<file path="src/rtl/vram_arbiter.sv">
// ---------------------------------------------------------------------------
// vram_arbiter
//
// Shares the single VRAM port between the PPU renderer and the CPU-side
// register interface ($2007 traffic). The renderer always wins. A CPU access
// is held in a one-deep buffer and issued in a cycle the renderer leaves
// free. If the renderer is in a visible window for STARVE_LIMIT pending
// cycles, the visible-window block is lifted so the CPU can still get in.
//
// Ports
//   VGA_CLK, reset            clock, asynchronous active-high reset
//   render_active             renderer in a visible-scanline window
//   rnd_req, rnd_addr         renderer read request and address
//   rnd_data, rnd_valid       renderer read data (last cycle's request)
//   cpu_req, cpu_we,          one-cycle CPU access strobe with direction,
//   cpu_addr, cpu_wdata       address and write data
//   cpu_busy                  pending buffer occupied
//   cpu_ack                   one-cycle completion pulse
//   cpu_rdata                 last CPU read data, held until the next read
//   cpu_overrun               sticky: a cpu_req arrived while busy
//   vram_addr, vram_we,       VRAM port; vram_dout is valid one cycle after
//   vram_din, vram_dout       the address is presented
// ---------------------------------------------------------------------------
module vram_arbiter #(
  parameter int ADDR_W       = 16,
  parameter int DATA_W       = 8,
  parameter int STARVE_LIMIT = 32
) (
  input  logic              VGA_CLK,
  input  logic              reset,
  input  logic              render_active,
  input  logic              rnd_req,
  input  logic [ADDR_W-1:0] rnd_addr,
  output logic [DATA_W-1:0] rnd_data,
  output logic              rnd_valid,
  input  logic              cpu_req,
  input  logic              cpu_we,
  input  logic [ADDR_W-1:0] cpu_addr,
  input  logic [DATA_W-1:0] cpu_wdata,
  output logic              cpu_busy,
  output logic              cpu_ack,
  output logic [DATA_W-1:0] cpu_rdata,
  output logic              cpu_overrun,
  output logic [ADDR_W-1:0] vram_addr,
  output logic              vram_we,
  output logic [DATA_W-1:0] vram_din,
  input  logic [DATA_W-1:0] vram_dout
);

  localparam logic [1:0] IDLE = 2'd0;
  localparam logic [1:0] PEND = 2'd1;
  localparam logic [1:0] WAIT = 2'd2;
  localparam logic [1:0] ACK  = 2'd3;

  localparam logic [7:0] LIMIT = 8'(STARVE_LIMIT);

  logic [1:0]        state;
  logic [1:0]        state_nxt;
  logic              buf_we;
  logic [ADDR_W-1:0] buf_addr;
  logic [DATA_W-1:0] buf_wdata;
  logic [7:0]        stall_cnt;
  logic              eligible;
  logic              grant;
  logic              capture;

  // A renderer request always blocks the CPU, even once it is starved; the
  // visible-window block only lifts after LIMIT stalled cycles.
  assign eligible = !rnd_req && (!render_active || (stall_cnt == LIMIT));
  assign grant    = (state == PEND) && eligible;
  assign capture  = cpu_req && ((state == IDLE) || (state == ACK));

  // Next-state logic: the ACK cycle accepts a new request so back-to-back
  // traffic runs at one access every three cycles.
  always_comb begin
    state_nxt = state;
    case (state)
      IDLE:    if (cpu_req) state_nxt = PEND;
      PEND:    if (grant) state_nxt = WAIT;
      WAIT:    state_nxt = ACK;
      ACK:     state_nxt = cpu_req ? PEND : IDLE;
      default: state_nxt = IDLE;
    endcase
  end

  // The async reset on the state register is what drops vram_we at once:
  // grant is decoded from state, so leaving PEND kills the write enable.
  always_ff @(posedge VGA_CLK or posedge reset) begin
    if (reset) state <= IDLE;
    else       state <= state_nxt;
  end

  // One-deep request buffer, loaded only when no access is outstanding.
  always_ff @(posedge VGA_CLK or posedge reset) begin
    if (reset) begin
      buf_we    <= 1'b0;
      buf_addr  <= '0;
      buf_wdata <= '0;
    end else if (capture) begin
      buf_we    <= cpu_we;
      buf_addr  <= cpu_addr;
      buf_wdata <= cpu_wdata;
    end
  end

  // Counts cycles the buffered access has been refused; saturating keeps
  // the starved condition stable until the renderer leaves a gap.
  always_ff @(posedge VGA_CLK or posedge reset) begin
    if (reset) begin
      stall_cnt <= '0;
    end else if (grant || capture) begin
      stall_cnt <= '0;
    end else if ((state == PEND) && (stall_cnt != LIMIT)) begin
      stall_cnt <= stall_cnt + 8'd1;
    end
  end

  // A request while the buffer is occupied is lost; remember that it happened.
  always_ff @(posedge VGA_CLK or posedge reset) begin
    if (reset) begin
      cpu_overrun <= 1'b0;
    end else if (cpu_req && ((state == PEND) || (state == WAIT))) begin
      cpu_overrun <= 1'b1;
    end
  end

  // Read data returns during WAIT and is held for the CPU until the next read.
  always_ff @(posedge VGA_CLK or posedge reset) begin
    if (reset) begin
      cpu_rdata <= '0;
    end else if ((state == WAIT) && !buf_we) begin
      cpu_rdata <= vram_dout;
    end
  end

  // The renderer's data is always one cycle behind its request.
  always_ff @(posedge VGA_CLK or posedge reset) begin
    if (reset) rnd_valid <= 1'b0;
    else       rnd_valid <= rnd_req;
  end

  assign rnd_data  = vram_dout;
  assign cpu_busy  = (state == PEND) || (state == WAIT);
  assign cpu_ack   = (state == ACK);
  assign vram_addr = grant ? buf_addr : rnd_addr;
  assign vram_we   = grant && buf_we;
  assign vram_din  = grant ? buf_wdata : '0;

endmodule

</file>
<file path="config.mk">
export PLATFORM = asap7
export DESIGN_NAME = vram_arbiter
export DESIGN_NICKNAME = d
export VERILOG_FILES = /design/src/rtl/vram_arbiter.sv
export SDC_FILE = /design/constraint.sdc
export NUM_CORES = 1
export LEC_CHECK = 0
export ABC_AREA = 1
export CAP_MARGIN = 10
export CORE_ASPECT_RATIO = 1.1
export CORE_MARGIN = 2.5
export CORE_UTILIZATION = 30
export CORNER = WC
export DETAILED_ROUTE_END_ITERATION = 6
export DONT_BUFFER_PORTS = 1
export GPL_TIMING_DRIVEN = 0
export PLACE_DENSITY = 0.59
export SETUP_SLACK_MARGIN = 5.0
export SLEW_MARGIN = 20
export SYNTH_ARGS = -nofsm -noshare
export SYNTH_HDL_FRONTEND = slang
export SYNTH_SLANG_ARGS = --single-unit
export TNS_END_PERCENT = 1
</file>
<file path="constraint.sdc">
# times in ps, capacitances in fF
create_clock -name VGA_CLK -period 462 [get_ports VGA_CLK]
set_input_delay 138.6 -clock VGA_CLK [delete_from_list [all_inputs] [get_ports VGA_CLK]]
set_output_delay 138.6 -clock VGA_CLK [all_outputs]
set_load 10 [all_outputs]
</file>
==> flow_summary.toml, run 1 <==
[sta]
min_period_ps = 605
fin_skew_ps = 6.54
fmax_mhz = 1650
whs_ps = 24.4
setup_viol = 51
final-hold-violation-count = 0
tightest_slew_ps = 174
grt_setup_unrepaired = "yes"
slew_headroom = 0.455
setup_ws_ps = -143
period_share = 1.31
final-max-slew-violation-count = 0

[worst_setup_path]
worstPathArrival_ps = 466
worstPathMaxFanout = 7
critPathRequiredTime_ps = 323
cp-end-kind = "output pin"
crit_type = "reg2out"
cp-start-kind = "register"

[placed_design]
portBuffers = 0
place_area_sq_um = 40.1
hpwl_um = 723
place_inst = 377
gp_congestion = 0.521

[finish]
stdcell_area_sq_um = 43.4
fill_cells = 586
synthToLayoutAreaGrowth_pct = 23.8
finalNonFillerCells = 405
nNetsFinal = 376
final_layout_size_suffix_gt1_frac = 0.282
diodes = 0

[synth]
syn-mean-instance-area_sq_um = 0.141
netlist_instances = 249
yosysWarnings = 1
synth_cell_types = 23
synth_area_sq_um = 35.1
synth_seq_cells = 45
synth-seq-area-share = 0.487

[clocking]
cts_root_buf = "BUFx4"
htree_levels = 2
clk_pin_slew_worst_paths_ps = 37
clockBufferDepth = 2
cts_tree = "done"
clock_sinks = 45
cts_made_buffers = 5
clock_latency_ps = 83

[pwr]
leakagePower_nw = 402
power.share.sequential = 0.378
combPwrFrac = 0.496
p_clk_frac = 0.126
netSwitchingFraction = 0.461
p_switching_w = 0.000214
p_per_area_mw_per_mm2 = 10700
ir_drop_v = 0.00336
power.total_w = 0.000464
internal-power_w = 0.000249

[detailed_routing]
drc = 0
initialDrtViolationCount = 19
firstDrtPassIters = 3
num_vias = 2371
viasPerCell = 5.85
wl_per_cell_um = 2.20
detail-route-antenna-nets = 0
drt_wl_total_um = 893

[floorplanning]
die_h_um = 16.3
die_width_um = 15.3
core_sq_um = 114
ios = 99
die_area_sq_um = 250
start_util = 0.309
rows = 41

[global_route]
grt_pass1_wl_mm = 1.32
grtUsageTotal = 0.0423
overflow = 0
grt_pass1_vias = 2320
grt_max_degree = 18

[run]
cap_violations = 0

[outcome]
status = "finished, violations left"
violations = "negative setup slack"

[worst_hold_path]
hold_path_class = "in2reg"
placed cells by master (no fill, tap or decap), types with 5 or more instances in the layout:
cell type,count
NOR2x1,57
NOR2x2,12
TIEHIx1,45
BUFx6f,8
DFFASRHQNx1,45
AO21x1,36
BUFx2,29
BUFx4,5
AOI21x1,5
NAND2x1,11
AO21x2,16
INVx1,19
OAI21x1,5
kinds of logic after synthesis:
family	share of synthesized area
xor+xnor	0.00458
simple gates	0.255
flops	0.487
other cells	0.00125
buf+inv	0.0811
compound gates	0.171
area by class of cell:
type                    count  area, sq um  area share
clock buffers               7        0.889      0.0205
plain buffers              20         1.92      0.0444
repair buffers             22         2.06      0.0474
clock inverters             1        0.102     0.00235
well taps                  82         2.39      0.0551
multi-input cells         160         15.9       0.367
flip-flops and latches     45         17.1       0.393
tie cells                  45         1.97      0.0454
inverters                  23         1.08      0.0249
per-layer routing:
metal  vias up  GRT usage  routed length [um]
M4          73     0.0212                  96
M6           0          0                   0
M7           -          0                   0
M2        1262     0.0758                 284
M3         160     0.0753                 372
M5           0     0.0389                 140
M1         876          -                   -
cells in the mapped netlist:
| cell | number | area, sq um |
|---|---|---|
| BUFx2 | 12 | 0.875 |
| NAND3x1 | 2 | 0.321 |
| OR2x2 | 1 | 0.0875 |
| NAND2x2 | 4 | 0.583 |
| AOI211x1 | 1 | 0.175 |
| AND3x1 | 4 | 0.350 |
| NOR2x2 | 2 | 0.292 |
| INVx2 | 2 | 0.117 |
| OA21x2 | 1 | 0.102 |
| INVx1 | 21 | 0.919 |
| AND2x2 | 2 | 0.175 |
| NAND2x1 | 11 | 0.962 |
| NOR3x1 | 2 | 0.321 |
| DFFASRHQNx1 | 45 | 17.1 |
| NOR2x1 | 67 | 5.86 |
| TIEHIx1 | 1 | 0.0437 |
| BUFx6f | 3 | 0.437 |
| BUFx3 | 3 | 0.262 |
| XOR2x2 | 1 | 0.160 |
| AO21x1 | 52 | 4.55 |
| OAI21x1 | 5 | 0.583 |
| BUFx4f | 2 | 0.233 |
| AOI21x1 | 5 | 0.583 |
critical path, cell delays in order, from the launching register on:
cell	delay [ps]
DFFASRHQNx1	98
BUFx6f	35
NAND2x2	19
NOR2x2	22
INVx2	14
OAI21x1	22
NAND2x2	43
BUFx6f	43
NOR2x1	16
AO21x2	68
path summary, 6_finish.rpt:
kind | cells past startpoint | end | startpoint | slack [ps]
max | 9 | vram_addr[12] | stall_cnt[0] | -143
min | 0 | rnd_valid | rnd_req | 24
max reg2reg | 8 | stall_cnt[2] | state[1] | -18
min reg2reg | 2 | cpu_rdata[4] | cpu_rdata[4] | 112
max in group asynchronous | 3 | buf_addr[13] | reset | 296
min in group asynchronous | 1 | cpu_rdata[7] | reset | 35
flip-flops by register name (all words and copies together), names as in the netlist:
register     cells
buf_addr        16
buf_wdata        8
buf_we           1
cpu_overrun      1
cpu_rdata        8
rnd_valid        1
stall_cnt        8
state            2
through the flow:
step / setup slack [ps] / TNS, ps / util
6_report: -143 / -3635 / 0.382
5_1_grt: -159 / -4802 / 0.382
4_1_cts: -151 / -3625 / 0.377
3_5_place_dp: -93.5 / -2081 / 0.353
3_3_place_gp: -90.3 / -2015 / 0.349
2_1_floorplan: -62.8 / -1478 / -
power by group through the flow:
stage	Clock (W)	Sequential [W]	Combinational, W
floorplan	0	0.000174	0.000199
global placement	0	0.000177	0.000213
detailed placement	0	0.000177	0.000216
CTS	0.0000607	0.000176	0.000229
global route	0.0000634	0.000178	0.000241
finish	0.0000584	0.000175	0.000230
what timing repair did:
item | CTS | global route
hold buffers | 0 | 0
gates resized for setup | 20 | 2
hold endpoints to repair | 0 | 0
pin swaps | 9 | 6
setup endpoints to repair | 26 | 60
setup buffers | 11 | 7
gates cloned | 2 | 0
(Power assumes the default switching activity.)
==> inputs of run 2 (changes only) <==
--- a/constraint.sdc
+++ b/constraint.sdc
@@ -4,2 +4,2 @@
 set_output_delay 138.6 -clock VGA_CLK [all_outputs]
-set_load 10 [all_outputs]
+set_load 2 [all_outputs]
==> flow_summary.toml, run 2 (synthesis results as in run 1) <==
[sta]
tightest_slew_ps = 109
period_share = 1.27
setup_ws_ps = -125
grt_setup_unrepaired = "yes"
slew_headroom = 0.658
fmax_mhz = 1700
final-max-slew-violation-count = 0
final-hold-violation-count = 0
whs_ps = 25.0
setup_viol = 26
fin_skew_ps = 5.91
setup_tns_ps = -2967
min_period_ps = 587

[detailed_routing]
wirelength_m2_um = 301
drc = 0
firstDrtPassIters = 3
initialDrtViolationCount = 49
wl_per_cell_um = 2.24
wl_m4_um = 157
detail-route-antenna-nets = 0
num_vias = 2312
routed-wl-m3_um = 343
viasPerCell = 5.78
drt_wl_total_um = 896

[placed_design]
portBuffers = 0
gp_congestion = 0.516
place_area_sq_um = 39.9
dp_slack_ps = -63.4
hpwl_um = 722

[outcome]
violations = "negative setup slack"
status = "finished, violations left"

[pwr]
power.share.sequential = 0.433
p_switching_w = 0.000148
power.total_w = 0.000396
internal-power_w = 0.000248
combPwrFrac = 0.409
p_per_area_mw_per_mm2 = 9360
leakagePower_nw = 377
p_clk_frac = 0.157
ir_drop_v = 0.00267
netSwitchingFraction = 0.374

[finish]
diodes = 0
final_layout_size_suffix_gt1_frac = 0.195
seqCellArea_sq_um = 17.1
regMostFlops = "buf_addr"
largest_reg_flops = 16
nNetsFinal = 371
layout_common_cells = "NOR2x1 (66), AO21x1 (51), DFFASRHQNx1 (45), TIEHIx1 (45), BUFx2 (24)"
synthToLayoutAreaGrowth_pct = 20.8
multi_input_area_sq_um = 15.3
layout_commonest_cell = "NOR2x1"
fill_cells = 581
stdcell_area_sq_um = 42.3

[floorplanning]
start_util = 0.309
ios = 99
rows = 41
die_h_um = 16.3
die_width_um = 15.3
core_sq_um = 114
die_area_sq_um = 250

[clocking]
clk_pin_slew_worst_paths_ps = 38
clockBufferDepth = 2
clock_latency_ps = 83
htree_levels = 2
cts_root_buf = "BUFx4"
cts_made_buffers = 5
cts_tree = "done"
clock_sinks = 45

[worst_setup_path]
path_delay_family = "simple AND/OR/NAND/NOR gates"
cp.depth = 9
crit_end = "vram_addr[3]"
cp_slowest_cell = "DFFASRHQNx1"
worstPathMaxFanout = 5
critPathLaunch = "stall_cnt[0]"
worstPathArrival_ps = 448
cp-start-kind = "register"
critPathRequiredTime_ps = 323
timing.critical_path.buf_inv = 3
max_stage_delay_ps = 98
rrSetupSlack_ps = 45
r2r-end = "stall_cnt[2]"
r2r-start = "state[1]"
r2r_cells = 7
cp-end-kind = "output pin"
cp_cell_sequence = "BUFx6f > NAND2x2 > NOR2x2 > INVx2 > OAI21x1 > NAND2x2 > BUFx6f > NOR2x1 > AO21x2"
crit_type = "reg2out"

[global_route]
grt_pass1_vias = 2229
grtUsageTotal = 0.0432
grt_pass1_wl_mm = 1.34
overflow = 0
grt_max_degree = 22

[worst_hold_path]
hold_path_class = "in2reg"

[run]
cap_violations = 0
-- run 2: cell count changes in the layout (fill, tap and decap cells not counted), sizes merged --
cell | previous run | this run
INV | 24 | 23
BUF | 49 | 44
NAND2 | 15 | 16
-- run 2: routing by layer --
layer,share of wire,vias up,global-route usage
M7,0,-,0
M2,0.34,1231,0.0831
M1,-,867,-
M3,0.38,158,0.0688
M4,0.18,56,0.0372
M5,0.10,0,0.0280
M6,0,0,0
-- run 2: worst register-to-register path, stage delays in order, from the launching register on --
cell	delay, ps
DFFASRHQNx1	111
BUFx2	45
INVx1	20
NAND2x1	27
NAND2x2	39
NOR2x2	41
AOI21x1	55
AND3x1	53
-- run 2: how the worst min path moves through the flow --
stage,to,depth (start not counted),startpoint,slack [ps]
floorplan,stall_cnt[6],1,stall_cnt[6],89
global route,rnd_valid,0,rnd_req,18
detailed placement,stall_cnt[6],1,stall_cnt[6],94
global placement,stall_cnt[6],1,stall_cnt[6],95
finish,rnd_valid,0,rnd_req,25
CTS,rnd_valid,0,rnd_req,21
-- run 2: area by class of cell --
type | instances | area share
clock buffers | 8 | 0.0251
flip-flops and latches | 45 | 0.403
repair buffers | 16 | 0.0386
multi-input cells | 161 | 0.362
tie cells | 45 | 0.0465
well taps | 82 | 0.0565
inverters | 23 | 0.0255
plain buffers | 20 | 0.0427
-- run 2: repair_timing --
action | in CTS | in global routing
setup buffers | 11 | 1
pin swaps | 3 | 2
resized for setup | 9 | 0
endpoints found under the setup margin | 25 | 26
gates cloned | 3 | 0
hold buffers | 0 | 0
-- run 2: power groups by stage --
stage	Clock [W]	Sequential (W)	Combinational, W
6_report	0.0000624	0.000172	0.000162
5_1_grt	0.0000668	0.000175	0.000173
4_1_cts	0.0000646	0.000172	0.000165
3_5_place_dp	0	0.000177	0.000154
3_3_place_gp	0	0.000176	0.000152
2_1_floorplan	0	0.000174	0.000137
-- run 2: stage by stage --
stage,utilization,cells
2_1_floorplan,-,293
3_3_place_gp,0.347,375
3_5_place_dp,0.351,377
4_1_cts,0.372,399
5_1_grt,0.373,400
6_report,0.373,400
==> inputs of run 3 (changes only) <==
CORE_UTILIZATION = 57   (was 30)
PLACE_DENSITY = 0.89   (was 0.59)
SKIP_CTS_REPAIR_TIMING = 1   (was unset)
==> flow_summary.toml, run 3 (synthesis results as in run 1) <==
[outcome]
status = "finished, violations left"
violations = "negative setup slack"

[finish]
final_layout_size_suffix_gt1_frac = 0.191
fill_cells = 311
nNetsFinal = 372
regMostFlops = "buf_addr"
diodes = 0
largest_reg_flops = 16
synthToLayoutAreaGrowth_pct = 16.9
layout_commonest_cell = "NOR2x1"
layout_common_cells = "NOR2x1 (67), AO21x1 (52), DFFASRHQNx1 (45), TIEHIx1 (45), BUFx2 (33)"
finalNonFillerCells = 377
stdcell_area_sq_um = 41.0

[pwr]
ir_drop_v = 0.00250
p_per_area_mw_per_mm2 = 9180
leakagePower_nw = 361

[global_route]
grt_pass1_wl_mm = 1.19
overflow = 0
grt_max_degree = 17
grtUsageTotal = 0.0570
grt_pass1_vias = 2184

[worst_hold_path]
hold-path-cell-count = 0
worstHoldEndpoint = "rnd_valid"
hp-start = "rnd_req"
hold_path_class = "in2reg"

[sta]
grt_setup_unrepaired = "yes"
fin_skew_ps = 9.14
tightest_slew_ps = 110
final-hold-violation-count = 0
fmax_mhz = 1680
setup_ws_ps = -134
period_share = 1.29
final-max-slew-violation-count = 0
whs_ps = 18.7
slew_headroom = 0.656
setup_viol = 26
min_period_ps = 596

[floorplanning]
die_width_um = 12.5
rows = 29
start_util = 0.605
die_h_um = 13.2
ios = 99
core_sq_um = 57.9
die_area_sq_um = 165

[detailed_routing]
num_vias = 2374
drt_wl_total_um = 832
firstDrtPassIters = 4
drc = 0
viasPerCell = 6.30
detail-route-antenna-nets = 0
wl_per_cell_um = 2.21
initialDrtViolationCount = 59

[worst_setup_path]
cp-end-kind = "output pin"
worstPathArrival_ps = 458
worstPathMaxFanout = 8
max_stage_delay_ps = 106
crit_type = "reg2out"
r2r-start = "state[1]"
r2r_cells = 8
rrSetupSlack_ps = 39
cp-start-kind = "register"
cp_slowest_cell = "DFFASRHQNx1"
r2r-end = "stall_cnt[6]"
cp_cell_sequence = "BUFx6f > NAND2x2 > NOR2x2 > INVx2 > OAI21x1 > NAND2x2 > BUFx6f > NOR2x1 > AO21x1"
critPathRequiredTime_ps = 323

[clocking]
clock_latency_ps = 80
cts_made_buffers = 5
clockBufferDepth = 2
cts_root_buf = "BUFx2"
clock_sinks = 45
htree_levels = 2
clk_pin_slew_worst_paths_ps = 62
cts_tree = "done"

[run]
cap_violations = 0

[placed_design]
place_area_sq_um = 39.1
dp_slack_ps = -60.9
place_inst = 353
gp_congestion = 0.537
hpwl_um = 674
portBuffers = 0
-- run 3: changes by cell type in the layout (fill, tap and decap cells not counted), sizes merged --
cell	previous run	this run
NAND2	16	15
INV	23	24
BUF	44	45
-- run 3: area by class of cell --
| type | count | area, sq um | area share |
|---|---|---|---|
| plain buffers | 20 | 1.81 | 0.0441 |
| clock buffers | 7 | 0.510 | 0.0125 |
| clock inverters | 1 | 0.0875 | 0.00214 |
| inverters | 23 | 1.08 | 0.0263 |
| multi-input cells | 160 | 15.1 | 0.369 |
| flip-flops and latches | 45 | 17.1 | 0.416 |
| well taps | 58 | 1.69 | 0.0413 |
| tie cells | 45 | 1.97 | 0.0480 |
| repair buffers | 18 | 1.66 | 0.0406 |
-- run 3: worst max-delay path: cells and delay by family (launching register included) --
kind	cells	cell delay [ps]
buffers and inverters	3	95
DFF	1	106
AOI/OAI and AO/OA	2	67
and+or+nand+nor	4	106
-- run 3: per-layer routing --
| layer | vias to the layer above | wire, um | global-route usage |
|---|---|---|---|
| M3 | 185 | 356 | 0.0971 |
| M6 | 0 | 0 | 0 |
| M1 | 868 | - | - |
| M4 | 65 | 135 | 0.0381 |
| M2 | 1256 | 251 | 0.112 |
| M7 | - | 0 | 0 |
| M5 | 0 | 88 | 0.0372 |
-- run 3: report_power, final --
| group | switching (W) | leakage (nW) | internal (W) |
|---|---|---|---|
| registers | 0.0000322 | 102 | 0.000140 |
| clock network | 0.0000274 | 8.01 | 0.0000129 |
| logic | 0.0000879 | 251 | 0.0000757 |
-- run 3: how the worst max path moves through the flow --
stage                                to  slack, ps  cells after the start    startpoint
after floorplan           vram_addr[10]        -38                      8  stall_cnt[1]
after global placement     vram_addr[9]        -57                      8  stall_cnt[1]
after detailed placement   vram_addr[8]        -61                      8  stall_cnt[1]
after CTS                  vram_addr[8]       -165                      8  stall_cnt[1]
after global routing       vram_addr[8]       -162                      9  stall_cnt[0]
final                      vram_addr[4]       -134                      9  stall_cnt[0]
-- run 3: metrics by stage --
stage	util	setup TNS, ps	total power [W]
floorplan	-	-710	0.000310
global placement	0.668	-1209	0.000325
detailed placement	0.675	-1308	0.000329
CTS	0.685	-3908	0.000368
global route	0.707	-4012	0.000391
finish	0.707	-3293	0.000376
